===== config.mk =====
export PLATFORM = asap7
export DESIGN_NAME = dcache_wb_ctrl_flat
export DESIGN_NICKNAME = d
export VERILOG_FILES = /design/src/rtl/dcache_wb_ctrl_pkg.sv /design/src/rtl/dcache_wb_ctrl_if.sv /design/src/rtl/dcache_array.sv /design/src/rtl/dcache_wb_ctrl.sv /design/src/flat_wrapper.sv
export SDC_FILE = /design/constraint.sdc
export NUM_CORES = 2
export LEC_CHECK = 0
export BUFFER_PORTS_ARGS = -buffer_cell BUFx4_ASAP7_75t_R
export CAP_MARGIN = 30
export CORE_MARGIN = 0.75
export CORE_UTILIZATION = 55
export CORNER = TC
export CTS_BUF_LIST = BUFx2_ASAP7_75t_R BUFx4_ASAP7_75t_R BUFx8_ASAP7_75t_R
export DETAILED_ROUTE_END_ITERATION = 7
export GPL_TIMING_DRIVEN = 0
export PLACE_DENSITY = 0.71
export REMOVE_ABC_BUFFERS = 1
export SLEW_MARGIN = 40
export SYNTH_ARGS = -nofsm -noshare
export SYNTH_HDL_FRONTEND = slang
export SYNTH_SLANG_ARGS = --single-unit
export TNS_END_PERCENT = 5

===== constraint.sdc =====
# times in ps, capacitances in fF
create_clock -name clk -period 1350 [get_ports clk]
set_input_delay 405 -clock clk [delete_from_list [all_inputs] [get_ports clk]]
set_output_delay 405 -clock clk [all_outputs]
set_load 0.5 [all_outputs]

===== src/rtl/dcache_wb_ctrl_pkg.sv =====
// Shared types and constants for the write-back data cache controller.
package dcache_wb_ctrl_pkg;

    typedef enum logic [1:0] {
        IDLE = 2'd0,
        WB   = 2'd1,
        RF   = 2'd2
    } cacheState_t;

    localparam int LINE_W       = 128;
    localparam int WORD_SEL_LSB = 2;
    localparam int OFFSET_W     = 4;

    // Address bits left for the tag once the byte offset and index are removed.
    function automatic int tagWidth(input int lines);
        return 32 - OFFSET_W - $clog2(lines);
    endfunction

endpackage


===== src/rtl/dcache_wb_ctrl_if.sv =====
// Line-wide request/acknowledge port between the data cache and main memory.
interface dcache_wb_ctrl_if;
    import dcache_wb_ctrl_pkg::*;

    logic              mem_req;
    logic              mem_we;
    logic [31:0]       mem_addr;
    logic [LINE_W-1:0] mem_wdata;
    logic              mem_ack;
    logic [LINE_W-1:0] mem_rdata;

    modport master (
        output mem_req, mem_we, mem_addr, mem_wdata,
        input  mem_ack, mem_rdata
    );

    modport slave (
        input  mem_req, mem_we, mem_addr, mem_wdata,
        output mem_ack, mem_rdata
    );

endinterface


===== src/rtl/dcache_array.sv =====
// Direct-mapped line storage: valid/dirty/tag/data with one async read port
// and one sync write port (single word or whole line).
module dcache_array
    import dcache_wb_ctrl_pkg::*;
#(
    parameter int LINES = 16,
    parameter int IDX_W = 4,
    parameter int TAG_W = 24
) (
    input  logic              clk,
    input  logic              reset,
    input  logic [IDX_W-1:0]  rdIdx,
    output logic              rdValid,
    output logic              rdDirty,
    output logic [TAG_W-1:0]  rdTag,
    output logic [LINE_W-1:0] rdLine,
    input  logic              wrEn,
    input  logic              wrLineMode,
    input  logic [IDX_W-1:0]  wrIdx,
    input  logic [1:0]        wrWord,
    input  logic [31:0]       wrWordData,
    input  logic [LINE_W-1:0] wrLine,
    input  logic [TAG_W-1:0]  wrTag
);

    logic [LINES-1:0]  valid;
    logic [LINES-1:0]  dirty;
    logic [TAG_W-1:0]  tagArr  [LINES];
    logic [LINE_W-1:0] dataArr [LINES];

    assign rdValid = valid[rdIdx];
    assign rdDirty = dirty[rdIdx];
    assign rdTag   = tagArr[rdIdx];
    assign rdLine  = dataArr[rdIdx];

    // A refill leaves the line clean; a word store marks it dirty.
    always_ff @(posedge clk or negedge reset) begin
        if (!reset) begin
            valid <= '0;
            dirty <= '0;
        end else if (wrEn) begin
            if (wrLineMode) begin
                valid[wrIdx] <= 1'b1;
                dirty[wrIdx] <= 1'b0;
            end else begin
                dirty[wrIdx] <= 1'b1;
            end
        end
    end

    always_ff @(posedge clk) begin
        if (wrEn) begin
            if (wrLineMode) begin
                dataArr[wrIdx] <= wrLine;
                tagArr[wrIdx]  <= wrTag;
            end else begin
                dataArr[wrIdx][{wrWord, 5'b0} +: 32] <= wrWordData;
            end
        end
    end

endmodule


===== src/rtl/dcache_wb_ctrl.sv =====
// Write-back, write-allocate direct-mapped data cache controller.
//   state | meaning
//   IDLE  | serve hits; on a miss pick writeback or refill
//   WB    | write the dirty victim line to memory, wait for ack
//   RF    | read the requested line from memory, wait for ack
module dcache_wb_ctrl
    import dcache_wb_ctrl_pkg::*;
#(
    parameter int LINES = 16
) (
    input  logic                   clk,
    input  logic                   reset,
    input  logic                   MemtoRegM,
    input  logic                   MemWriteM,
    input  logic [31:0]            ALUOutM,
    input  logic [31:0]            WriteDataM,
    output logic [31:0]            ReadDataM,
    output logic                   Cache_Stall,
    dcache_wb_ctrl_if.master       memBus,
    output logic [15:0]            hit_count,
    output logic [15:0]            miss_count
);

    localparam int IDX_W = $clog2(LINES);
    localparam int TAG_W = tagWidth(LINES);

    cacheState_t state, stateNext;

    logic [1:0]        reqWord;
    logic [IDX_W-1:0]  reqIdx;
    logic [TAG_W-1:0]  reqTag;
    logic              req, isLoad, isStore, hit;
    logic              rdValid, rdDirty;
    logic [TAG_W-1:0]  rdTag;
    logic [LINE_W-1:0] rdLine;
    logic              wrEn, wrLineMode;
    logic              stall, hitInc, missInc;
    logic              unusedByteOffset;

    assign reqWord          = ALUOutM[WORD_SEL_LSB +: 2];
    assign reqIdx           = ALUOutM[OFFSET_W +: IDX_W];
    assign reqTag           = ALUOutM[OFFSET_W + IDX_W +: TAG_W];
    assign unusedByteOffset = ^ALUOutM[WORD_SEL_LSB-1:0];

    assign isStore = MemWriteM;
    assign isLoad  = MemtoRegM & ~MemWriteM;
    assign req     = MemtoRegM | MemWriteM;
    assign hit     = req & rdValid & (rdTag == reqTag);

    dcache_array #(
        .LINES (LINES),
        .IDX_W (IDX_W),
        .TAG_W (TAG_W)
    ) u_array (
        .clk        (clk),
        .reset      (reset),
        .rdIdx      (reqIdx),
        .rdValid    (rdValid),
        .rdDirty    (rdDirty),
        .rdTag      (rdTag),
        .rdLine     (rdLine),
        .wrEn       (wrEn),
        .wrLineMode (wrLineMode),
        .wrIdx      (reqIdx),
        .wrWord     (reqWord),
        .wrWordData (WriteDataM),
        .wrLine     (memBus.mem_rdata),
        .wrTag      (reqTag)
    );

    always_ff @(posedge clk or negedge reset) begin
        if (!reset) state <= IDLE;
        else        state <= stateNext;
    end

    always_comb begin
        stateNext        = state;
        stall            = 1'b0;
        hitInc           = 1'b0;
        missInc          = 1'b0;
        wrEn             = 1'b0;
        wrLineMode       = 1'b0;
        ReadDataM        = '0;
        memBus.mem_req   = 1'b0;
        memBus.mem_we    = 1'b0;
        memBus.mem_addr  = '0;
        memBus.mem_wdata = '0;
        unique case (state)
            IDLE: begin
                if (hit) begin
                    hitInc = 1'b1;
                    if (isStore) wrEn      = 1'b1;
                    if (isLoad)  ReadDataM = rdLine[{reqWord, 5'b0} +: 32];
                end else if (req) begin
                    stall     = 1'b1;
                    missInc   = 1'b1;
                    stateNext = (rdValid && rdDirty) ? WB : RF;
                end
            end
            WB: begin
                stall            = 1'b1;
                memBus.mem_req   = 1'b1;
                memBus.mem_we    = 1'b1;
                memBus.mem_addr  = {rdTag, reqIdx, {OFFSET_W{1'b0}}};
                memBus.mem_wdata = rdLine;
                if (memBus.mem_ack) stateNext = RF;
            end
            RF: begin
                stall           = 1'b1;
                memBus.mem_req  = 1'b1;
                memBus.mem_addr = {reqTag, reqIdx, {OFFSET_W{1'b0}}};
                if (memBus.mem_ack) begin
                    wrEn       = 1'b1;
                    wrLineMode = 1'b1;
                    stateNext  = IDLE;
                end
            end
            default: stateNext = IDLE;
        endcase
    end

    // The pipeline must see no stall while reset holds the cache empty.
    assign Cache_Stall = stall & reset;

    always_ff @(posedge clk or negedge reset) begin
        if (!reset) begin
            hit_count  <= '0;
            miss_count <= '0;
        end else begin
            if (hitInc)  hit_count  <= hit_count + 16'd1;
            if (missInc) miss_count <= miss_count + 16'd1;
        end
    end

endmodule

===== src/flat_wrapper.sv =====
// flat-port wrapper written by rule: the top's interface ports become plain ports
module dcache_wb_ctrl_flat import dcache_wb_ctrl_pkg::*;
#(
    parameter int LINES = 16
)
  (clk, reset, MemtoRegM, MemWriteM, ALUOutM, WriteDataM, ReadDataM, Cache_Stall, hit_count, miss_count, memBus_mem_req, memBus_mem_we, memBus_mem_addr, memBus_mem_wdata, memBus_mem_ack, memBus_mem_rdata);
  dcache_wb_ctrl_if memBus_i ();
  input  logic clk;
  input  logic reset;
  input  logic MemtoRegM;
  input  logic MemWriteM;
  input  logic [31:0] ALUOutM;
  input  logic [31:0] WriteDataM;
  output logic [31:0] ReadDataM;
  output logic Cache_Stall;
  output logic [15:0] hit_count;
  output logic [15:0] miss_count;
  output wire logic [$bits(memBus_i.mem_req)-1:0] memBus_mem_req;
  output wire logic [$bits(memBus_i.mem_we)-1:0] memBus_mem_we;
  output wire logic [$bits(memBus_i.mem_addr)-1:0] memBus_mem_addr;
  output wire logic [$bits(memBus_i.mem_wdata)-1:0] memBus_mem_wdata;
  input wire logic [$bits(memBus_i.mem_ack)-1:0] memBus_mem_ack;
  input wire logic [$bits(memBus_i.mem_rdata)-1:0] memBus_mem_rdata;
  assign memBus_mem_req = memBus_i.mem_req;
  assign memBus_mem_we = memBus_i.mem_we;
  assign memBus_mem_addr = memBus_i.mem_addr;
  assign memBus_mem_wdata = memBus_i.mem_wdata;
  assign memBus_i.mem_ack = memBus_mem_ack;
  assign memBus_i.mem_rdata = memBus_mem_rdata;
  dcache_wb_ctrl #(.LINES(LINES)) u_core (.clk(clk), .reset(reset), .MemtoRegM(MemtoRegM), .MemWriteM(MemWriteM), .ALUOutM(ALUOutM), .WriteDataM(WriteDataM), .ReadDataM(ReadDataM), .Cache_Stall(Cache_Stall), .memBus(memBus_i), .hit_count(hit_count), .miss_count(miss_count));
endmodule

===== asap7_excerpts/config.mk =====
# Excerpt of asap7/config.mk
# A value set with ?= is a default, which the design's own settings replace.
export DONT_USE_CELLS          = *x1p*_ASAP7* *xp*_ASAP7*
export DONT_USE_CELLS          += SDF* ICG*
export MIN_ROUTING_LAYER       ?= M2
export MIN_CLK_ROUTING_LAYER   ?= M4
export MAX_ROUTING_LAYER       ?= M7

===== asap7_excerpts/tech.lef =====
# Excerpt of asap7/lef/asap7_tech_1x_201209.lef
LAYER M1
  TYPE ROUTING ;
  DIRECTION VERTICAL ;
  PITCH 0.036 ;
  WIDTH 0.018 ;
END M1
LAYER M2
  TYPE ROUTING ;
  DIRECTION HORIZONTAL ;
  WIDTH 0.018 ;
  PITCH 0.045 0.036 ;
END M2
LAYER M3
  TYPE ROUTING ;
  DIRECTION VERTICAL ;
  PITCH 0.036 ;
  WIDTH 0.018 ;
END M3
LAYER M4
  TYPE ROUTING ;
  DIRECTION HORIZONTAL ;
  PITCH 0.048 ;
  WIDTH 0.024 ;
END M4
LAYER M5
  TYPE ROUTING ;
  DIRECTION VERTICAL ;
  PITCH 0.048 ;
  WIDTH 0.024 ;
END M5
LAYER M6
  TYPE ROUTING ;
  DIRECTION HORIZONTAL ;
  PITCH 0.064 ;
  WIDTH 0.032 ;
END M6
LAYER M7
  TYPE ROUTING ;
  DIRECTION VERTICAL ;
  PITCH 0.064 ;
  WIDTH 0.032 ;
  TYPE ROUTING ;
  DIRECTION VERTICAL ;
END M7
# Excerpt of asap7/lef/asap7sc7p5t_28_R_1x_220121a.lef
SITE asap7sc7p5t
  CLASS CORE ;
  SIZE 0.054 BY 0.270 ;
END asap7sc7p5t

===== asap7_excerpts/setRC.tcl =====
# Excerpt of asap7/setRC.tcl
# Resistance in kohm and capacitance in fF, per um of wire. Final timing uses extracted values instead.
set_layer_rc -layer M2 -resistance 4.62311E-02 -capacitance 1.84542E-01
set_layer_rc -layer M3 -resistance 3.63251E-02 -capacitance 1.53955E-01
set_layer_rc -layer M4 -resistance 2.03083E-02 -capacitance 1.89434E-01
set_layer_rc -layer M5 -resistance 1.93005E-02 -capacitance 1.71593E-01
set_layer_rc -layer M6 -resistance 1.18619E-02 -capacitance 1.76146E-01
set_layer_rc -layer M7 -resistance 1.25311E-02 -capacitance 1.47030E-01
set_wire_rc -signal -resistance 3.23151E-02 -capacitance 1.73323E-01
set_wire_rc -clock -resistance 5.13971E-02 -capacitance 1.44549E-01

===== asap7_excerpts/cells.lib =====
/* An excerpt, not the whole library; the values are those that the flow read. Cells: for some kinds
   of gate, the type with the most total area after synthesis. Some cells of the worst setup path
   after synthesis are included. Delay tables are given for some arcs of that path, cut to the rows
   and columns near its slews and loads. Of an arc's conditions, only those that set its delay on
   the path are kept. Units and nominal conditions, the same in each file, are given once.
   Everything else is left out. */
/* asap7/lib/NLDM/asap7sc7p5t_AO_RVT_TT_nldm_211120.lib.gz */
library (asap7sc7p5t_AO_RVT_TT_nldm_211120) {
  delay_model : table_lookup;
  capacitive_load_unit (1,ff);
  leakage_power_unit : "1pW";
  time_unit : "1ps";
  voltage_unit : "1V";
  nom_temperature : 25;
  nom_voltage : 0.7;
  operating_conditions (PVT_0P7V_25C) {
    process : 1;
    temperature : 25;
    voltage : 0.7;
  }
  lu_table_template (delay_template_7x7_x1) {
    variable_1 : input_net_transition;
    variable_2 : total_output_net_capacitance;
  }
  cell (AOI22x1_ASAP7_75t_R) {
    area : 0.1458;
    leakage_power () {
      value : 176.342;
    }
    pin (Y) {
      direction : output;
      function : "(!A1 * !B1) + (!A1 * !B2) + (!A2 * !B1) + (!A2 * !B2)";
      timing () {
        related_pin : "A2";
        timing_sense : negative_unate;
        timing_type : combinational;
        when : "(A1 * !B1 * B2)";
        cell_rise (delay_template_7x7_x1) {
          index_1 ("10, 20");
          index_2 ("0.72, 1.44");
          values ( \
            "12.8441, 15.8025", \
            "15.9519, 18.8984" \
          );
        }
      }
    }
    pin (A1) {
      direction : input;
      capacitance : 1.07125;
      rise_capacitance : 1.07125;
      fall_capacitance : 1.05369;
    }
    pin (A2) {
      direction : input;
      capacitance : 1.20547;
      rise_capacitance : 1.20541;
      fall_capacitance : 1.20547;
    }
    pin (B1) {
      direction : input;
      capacitance : 0.977455;
      rise_capacitance : 0.977455;
      fall_capacitance : 0.976512;
    }
    pin (B2) {
      direction : input;
      capacitance : 1.12135;
      rise_capacitance : 1.10734;
      fall_capacitance : 1.12135;
    }
  }
}
/* asap7/lib/NLDM/asap7sc7p5t_INVBUF_RVT_TT_nldm_220122.lib.gz */
library (asap7sc7p5t_INVBUF_RVT_TT_nldm_211120) {
  lu_table_template (delay_template_7x7_x1) {
    variable_1 : input_net_transition;
    variable_2 : total_output_net_capacitance;
  }
  cell (BUFx2_ASAP7_75t_R) {
    area : 0.0729;
    leakage_power () {
      value : 136.426;
    }
    pin (Y) {
      direction : output;
      function : "A";
    }
    pin (A) {
      direction : input;
      capacitance : 0.534279;
      rise_capacitance : 0.534279;
      fall_capacitance : 0.53423;
    }
  }
  cell (BUFx6f_ASAP7_75t_R) {
    area : 0.1458;
    pin (Y) {
      direction : output;
      function : "A";
      timing () {
        related_pin : "A";
        timing_sense : positive_unate;
        timing_type : combinational;
        cell_rise (delay_template_7x7_x1) {
          index_1 ("5, 10");
          index_2 ("2.88, 5.76, 11.52");
          values ( \
            "14.6889, 17.1104, 21.3629", \
            "16.4199, 18.8364, 23.095" \
          );
        }
      }
    }
    pin (A) {
      direction : input;
      capacitance : 1.20287;
      rise_capacitance : 1.20169;
      fall_capacitance : 1.20287;
    }
  }
}
/* asap7/lib/NLDM/asap7sc7p5t_OA_RVT_TT_nldm_211120.lib.gz */
library (asap7sc7p5t_OA_RVT_TT_nldm_211120) {
  cell (OA211x2_ASAP7_75t_R) {
    area : 0.11664;
    leakage_power () {
      value : 158.446;
    }
    pin (Y) {
      direction : output;
      function : "(A1 * B * C) + (A2 * B * C)";
    }
    pin (A1) {
      direction : input;
      capacitance : 0.488092;
      rise_capacitance : 0.483123;
      fall_capacitance : 0.488092;
    }
    pin (A2) {
      direction : input;
      capacitance : 0.516908;
      rise_capacitance : 0.516651;
      fall_capacitance : 0.516908;
    }
    pin (B) {
      direction : input;
      capacitance : 0.393812;
      rise_capacitance : 0.393812;
      fall_capacitance : 0.387549;
    }
    pin (C) {
      direction : input;
      capacitance : 0.404454;
      rise_capacitance : 0.404454;
      fall_capacitance : 0.395856;
    }
  }
}
/* asap7/lib/NLDM/asap7sc7p5t_SEQ_RVT_TT_nldm_220123.lib */
library (asap7sc7p5t_SEQ_RVT_TT_nldm_220123) {
  cell (DFFHQNx1_ASAP7_75t_R) {
    area : 0.2916;
    leakage_power () {
      value : 229.737;
    }
    pin (QN) {
      direction : output;
      function : "IQN";
    }
    pin (CLK) {
      direction : input;
      capacitance : 0.474736;
      rise_capacitance : 0.474467;
      fall_capacitance : 0.474736;
    }
    pin (D) {
      direction : input;
      capacitance : 0.558822;
      rise_capacitance : 0.558822;
      fall_capacitance : 0.555706;
    }
    ff (IQN,IQNN) {
      clocked_on : "CLK";
      next_state : "!D";
    }
  }
}
/* asap7/lib/NLDM/asap7sc7p5t_SIMPLE_RVT_TT_nldm_211120.lib.gz */
library (asap7sc7p5t_SIMPLE_RVT_TT_nldm_211120) {
  lu_table_template (delay_template_7x7_x1) {
    variable_1 : input_net_transition;
    variable_2 : total_output_net_capacitance;
  }
  cell (AND4x1_ASAP7_75t_R) {
    area : 0.10206;
    pin (Y) {
      direction : output;
      function : "(A * B * C * D)";
      timing () {
        related_pin : "C";
        timing_sense : positive_unate;
        timing_type : combinational;
        cell_rise (delay_template_7x7_x1) {
          index_1 ("20, 40");
          index_2 ("0.72, 1.44");
          values ( \
            "31.9729, 36.1195", \
            "35.315, 39.5005" \
          );
        }
      }
    }
    pin (A) {
      direction : input;
      capacitance : 0.59462;
      rise_capacitance : 0.593463;
      fall_capacitance : 0.59462;
    }
    pin (B) {
      direction : input;
      capacitance : 0.552521;
      rise_capacitance : 0.552521;
      fall_capacitance : 0.541169;
    }
    pin (C) {
      direction : input;
      capacitance : 0.549304;
      rise_capacitance : 0.549304;
      fall_capacitance : 0.53609;
    }
    pin (D) {
      direction : input;
      capacitance : 0.567779;
      rise_capacitance : 0.567779;
      fall_capacitance : 0.554802;
    }
  }
  cell (NAND2x1_ASAP7_75t_R) {
    area : 0.08748;
    pin (Y) {
      direction : output;
      function : "(!A) + (!B)";
      timing () {
        related_pin : "B";
        timing_sense : negative_unate;
        timing_type : combinational;
        cell_fall (delay_template_7x7_x1) {
          index_1 ("20, 40");
          index_2 ("0.72, 1.44, 2.88");
          values ( \
            "10.2158, 13.1088, 17.7457", \
            "12.9037, 16.8992, 23.1671" \
          );
        }
      }
    }
    pin (A) {
      direction : input;
      capacitance : 0.990183;
      rise_capacitance : 0.990183;
      fall_capacitance : 0.953971;
    }
    pin (B) {
      direction : input;
      capacitance : 0.990331;
      rise_capacitance : 0.988843;
      fall_capacitance : 0.990331;
    }
  }
  cell (OR3x1_ASAP7_75t_R) {
    area : 0.08748;
    leakage_power () {
      value : 98.7865;
    }
    pin (Y) {
      direction : output;
      function : "(A) + (B) + (C)";
      timing () {
        related_pin : "B";
        timing_sense : positive_unate;
        timing_type : combinational;
        cell_fall (delay_template_7x7_x1) {
          index_1 ("20, 40");
          index_2 ("0.72, 1.44, 2.88");
          values ( \
            "30.9661, 34.5532, 40.4876", \
            "35.4464, 39.0772, 45.0603" \
          );
        }
      }
    }
    pin (A) {
      direction : input;
      capacitance : 0.591509;
      rise_capacitance : 0.591509;
      fall_capacitance : 0.589412;
    }
    pin (B) {
      direction : input;
      capacitance : 0.553062;
      rise_capacitance : 0.541743;
      fall_capacitance : 0.553062;
    }
    pin (C) {
      direction : input;
      capacitance : 0.553348;
      rise_capacitance : 0.540973;
      fall_capacitance : 0.553348;
    }
  }
}

The excerpt's cells in the synthesized netlist --
Instances and area:
- DFFHQNx1 | count 2432, area 709.171 um2
- AOI22x1 | count 1537, area 224.095 um2
- OA211x2 | count 1208, area 140.901 um2
- OR3x1 | count 1442, area 126.146 um2
- BUFx2 | count 1308, area 95.353 um2
- NAND2x1 | count 847, area 74.096 um2
- BUFx6f | count 107, area 15.601 um2
- AND4x1 | count 137, area 13.982 um2
- other types (37) | count 4333, area 422.208 um2
- all cells | count 13351, area 1821.552 um2

Worst setup path after synthesis, arc by arc --
Ideal clock, no wire load.
Start of the path: path type in2out, input arrival 405.0 ps
Arc by arc:
- BUFx6f | pins A->Y, transitions rise->rise, input transition 0.0 ps, fanout 9, load 8.60 fF, arc delay 17.5 ps
- BUFx3 | pins A->Y, transitions rise->rise, input transition 16.9 ps, fanout 10, load 9.07 fF, arc delay 30.5 ps
- BUFx2 | pins A->Y, transitions rise->rise, input transition 30.6 ps, fanout 10, load 5.79 fF, arc delay 34.6 ps
- NAND2x1 | pins B->Y, transitions rise->fall, input transition 29.3 ps, fanout 1, load 0.39 fF, arc delay 9.9 ps
- OA211x2 | pins B->Y, transitions fall->fall, input transition 11.1 ps, fanout 4, load 3.20 fF, arc delay 42.0 ps
- OR3x1 | pins B->Y, transitions fall->fall, input transition 21.6 ps, fanout 1, load 0.41 fF, arc delay 29.8 ps
- AO22x1 | pins A2->Y, transitions fall->fall, input transition 9.9 ps, fanout 1, load 1.21 fF, arc delay 28.1 ps
- AOI22x1 | pins A2->Y, transitions fall->rise, input transition 14.5 ps, fanout 1, load 0.51 fF, arc delay 13.4 ps
- AND5x1 | pins E->Y, transitions rise->rise, input transition 18.7 ps, fanout 2, load 1.76 fF, arc delay 46.7 ps
- AND3x1 | pins C->Y, transitions rise->rise, input transition 25.5 ps, fanout 3, load 2.09 fF, arc delay 33.5 ps
- AND4x1 | pins C->Y, transitions rise->rise, input transition 24.4 ps, fanout 1, load 0.53 fF, arc delay 31.6 ps
- BUFx2 | pins A->Y, transitions rise->rise, input transition 13.2 ps, fanout 9, load 4.96 fF, arc delay 27.7 ps
- AND3x1 | pins C->Y, transitions rise->rise, input transition 25.5 ps, fanout 5, load 2.41 fF, arc delay 35.0 ps
- BUFx2 | pins A->Y, transitions rise->rise, input transition 27.1 ps, fanout 10, load 4.04 fF, arc delay 29.9 ps
- OA211x2 | pins C->Y, transitions rise->rise, input transition 21.9 ps, fanout 1, load 0.50 fF, arc delay 27.8 ps
End of the path: arrival time 842.7 ps, data required time 945.0 ps, setup slack 102.3 ps

==> run_results.csv <==
group,metric,value,unit
finish,antennaDiodeCount,0,
floorplanning,start_util,55.33,%
critical_path,startpoint_type,"input pin",
routing,wl_m2,17880,microns
routing,drcViolationCount,0,
floorplanning,dieArea,3487,sq um
routing,viasPerCell,9.907,
cts,cts_tree,"built",
pwr,power_leakage,2.170,uW
critical_path,worstSetupPathType,"input pin to output pin",
routing,first_iter_violations,4072,
yosys,async_reset_ff_share,2.642,%
finish,mostFrequentLayoutCells,"DFFHQNx1 (2,432), AOI22x1 (1,537), OR3x1 (1,438)",
routing,wl_per_cell,4.062,microns
placed_design,dpl.cell_count,14130,
placed_design,gp_congestion,0.5686,
yosys,synth_cells,13350,
finish,final_cell_count_no_fill,14960,
cts,postCtsHoldBufs,0,
sta,final_hold_viol_count,0,
placed_design,io_buffer_count,417,
critical_path,worstPathMaxFanout,72,
sta,tightest_slew,239.9,ps
finish,seqCellArea,734.2,sq um
pwr,ir_drop,0.001588,V
floorplanning,fp.dieH,59.05,microns
floorplanning,core,3292,sq um
grt,grt_overflow,0,
yosys,synth.area.top_cells,"DFFHQNx1 (39%), AOI22x1 (12%), OA211x2 (7.7%), OR3x1 (6.9%), BUFx2 (5.2%)",
critical_path,critPathCaptureType,"output pin",
sta,maxSlewViolCount,0,
yosys,synth.avg_cell_area,0.1364,sq um
sta,finalCriticalPeriod,1397,ps
critical_path,critPathSlowestCell,"OA211x2",
grt,grt_usage,19.81,%
routing,drt_first_pass_iters,8,
yosys,synth-seq-cells,2498,
flow_run,maxCapViolCount,0,
finish,final_core_util,63.63,%
yosys,synthFlopType,"DFFHQNx1",
yosys,yosysSeqAreaShare,40.31,%
critical_path,critPathMostFrequentCell,"BUFx24",
sta,fin_crit_sh,103.5,%
routing,ant_nets,0,
cts,path_clk_slew,16,ps
worst_hold_path,hp-class,"register to register",
grt,grt_max_degree,94,
yosys,netlist_area,1822,sq um
floorplanning,rows,212,
floorplanning,io_pins,424,
cts,cts_max_level,5,
critical_path,regToRegSetupSlack,610,ps
sta,maxSlewHeadroom,25.04,%
sta,rsz0062_at_grt,"yes",
cts,cts_buffers,302,
finish,nFillCells,14910,
critical_path,path_delay_family,"buffers and inverters",
routing,wl_m4,11840,microns
critical_path,critPathArrivalTime,992,ps
finish,final_nets,14300,
pwr,p_total,8604,uW
finish,multi_input_area,902.2,sq um
critical_path,critPathMaxStageDelay,97,ps
critical_path,required,945,ps
cts,insertion_delay,133,ps
yosys,yosysTopAreaCellShare,38.93,%
cts,clock_path_buffers,4,
pwr,p_per_area,4108,nW/um^2
cts,root_buffer,"BUFx8",
finish,area_growth_syn_to_layout,14.99,%
sta,finalSetupTns,-837.8,ps
sta,timing.final.ws_setup,-47.13,ps
critical_path,cp_num_buf_inv,8,
routing,routed_wl,60740,microns
finish,drive_gt1_share,33.60,%
outcome,outcome,"finished with violations",
placed_design,hpwl,43180,microns
grt,grt_pass1_wl,84090,microns
outcome,violations,"negative setup slack",
cts,clock_sinks,2498,
floorplanning,die_w,59.05,microns
yosys,yosys_warnings,1,
critical_path,path_cells,"BUFx16f -> BUFx4f -> BUFx12f -> BUFx16f -> BUFx24 -> BUFx24 -> BUFx24 -> OA211x2 -> OR3x1 -> AND4x1 -> AND2x2 -> OR3x1 -> OA211x2 -> BUFx6f",
sta,finClkSkew,8.533,ps
grt,first_global_vias,126400,
yosys,ys_types,45,
sta,max_freq,0.7158,GHz
routing,vias,148200,
finish,final_common_cell,"DFFHQNx1",
placed_design,post-place-ws,-295.3,ps
routing,dr_wl_m3,28100,microns
sta,setup_viol,30,
yosys,yosys.area.top_type,"DFFHQNx1",
## state kept, by name (all words and copies together) (netlist names)
signal	cells
u_core.state	2
u_core.u_array.tagArr	384
u_core.miss_count	16
u_core.u_array.dirty	16
u_core.hit_count	16
u_core.u_array.dataArr	2048
u_core.u_array.valid	16
## synthesized netlist by cell type (all sizes together) (13+ instances only)
cell type	number
DFFHQN	2432
BUF	1631
AOI22	1537
OR3	1442
INV	1266
OA211	1208
NAND2	847
OA22	560
AO21	512
OAI22	465
AND2	312
NOR2	241
AND3	229
AND4	137
AO32	125
OA21	76
OAI21	71
DFFASRHQN	66
XNOR2	33
OR4	30
AOI211	27
OA33	25
OR2	16
AND5	13
## metrics by stage
step,hold slack [ps],area [sq um]
6_report,51.86,2095
5_1_grt,53.69,2095
4_1_cts,52.00,2062
3_5_place_dp,51.90,1965
3_3_place_gp,51.25,1754
2_1_floorplan,50.30,1693
## layer usage
layer	vias up	global-route usage, %	share of wire, %
M3	16040	38.60	46
M5	56	5.733	4.6
M7	-	0	0
M1	49650	-	-
M2	80620	44.15	29
M6	0	0.2086	0.16
M4	1793	8.822	19
## timing repair
action / CTS / global route
gates cloned: 36 / 5
pin swaps: 58 / 34
gates resized for setup: 125 / 23
hold endpoints to repair: 0 / 0
endpoints found under the setup margin: 133 / 44
setup buffers: 59 / 10
## layout make-up
cell class	instances	share of cell area (%)
multi-input cells	7954	43.07
repair inverters	2	0.008353
clock inverters	31	0.1002
repair buffers	2004	14.43
tie cells	70	0.1462
inverters	1266	2.702
well taps	638	0.8882
clock buffers	492	3.599
flip-flops and latches	2498	35.05
## cells by family after synthesis
group / after synthesis / share of synthesized area [%]
xor gates and xnor gates: 36 / 0.3170
AOI/OAI and AO/OA: 4623 / 33.01
DFF: 2498 / 40.31
buffers and inverters: 2897 / 10.29
and+or+nand+nor: 3295 / 16.08
other: 2 / 0.004802
## final timing paths
check,end,startpoint,cells past startpoint
min,u_core.u_array.dataArr[2][51],u_core.u_array.dataArr[2][51],1
max reg2reg,u_core.u_array.dataArr[5][1],u_core.u_array.tagArr[15][11],19
max in group asynchronous,u_core.state[0],reset,2
min reg2reg,u_core.u_array.dataArr[2][51],u_core.u_array.dataArr[2][51],1
max,ReadDataM[19],ALUOutM[4],14
min in group asynchronous,u_core.miss_count[9],reset,1
## where the power goes
| group | total, uW | internal (uW) | switching [uW] |
|---|---|---|---|
| registers | 4340 | 3680 | 658 |
| clock network | 1860 | 1050 | 816 |
| logic | 2400 | 1320 | 1080 |
| total | 8600 | 6040 | 2560 |
Power figures use the tool's default switching activity.
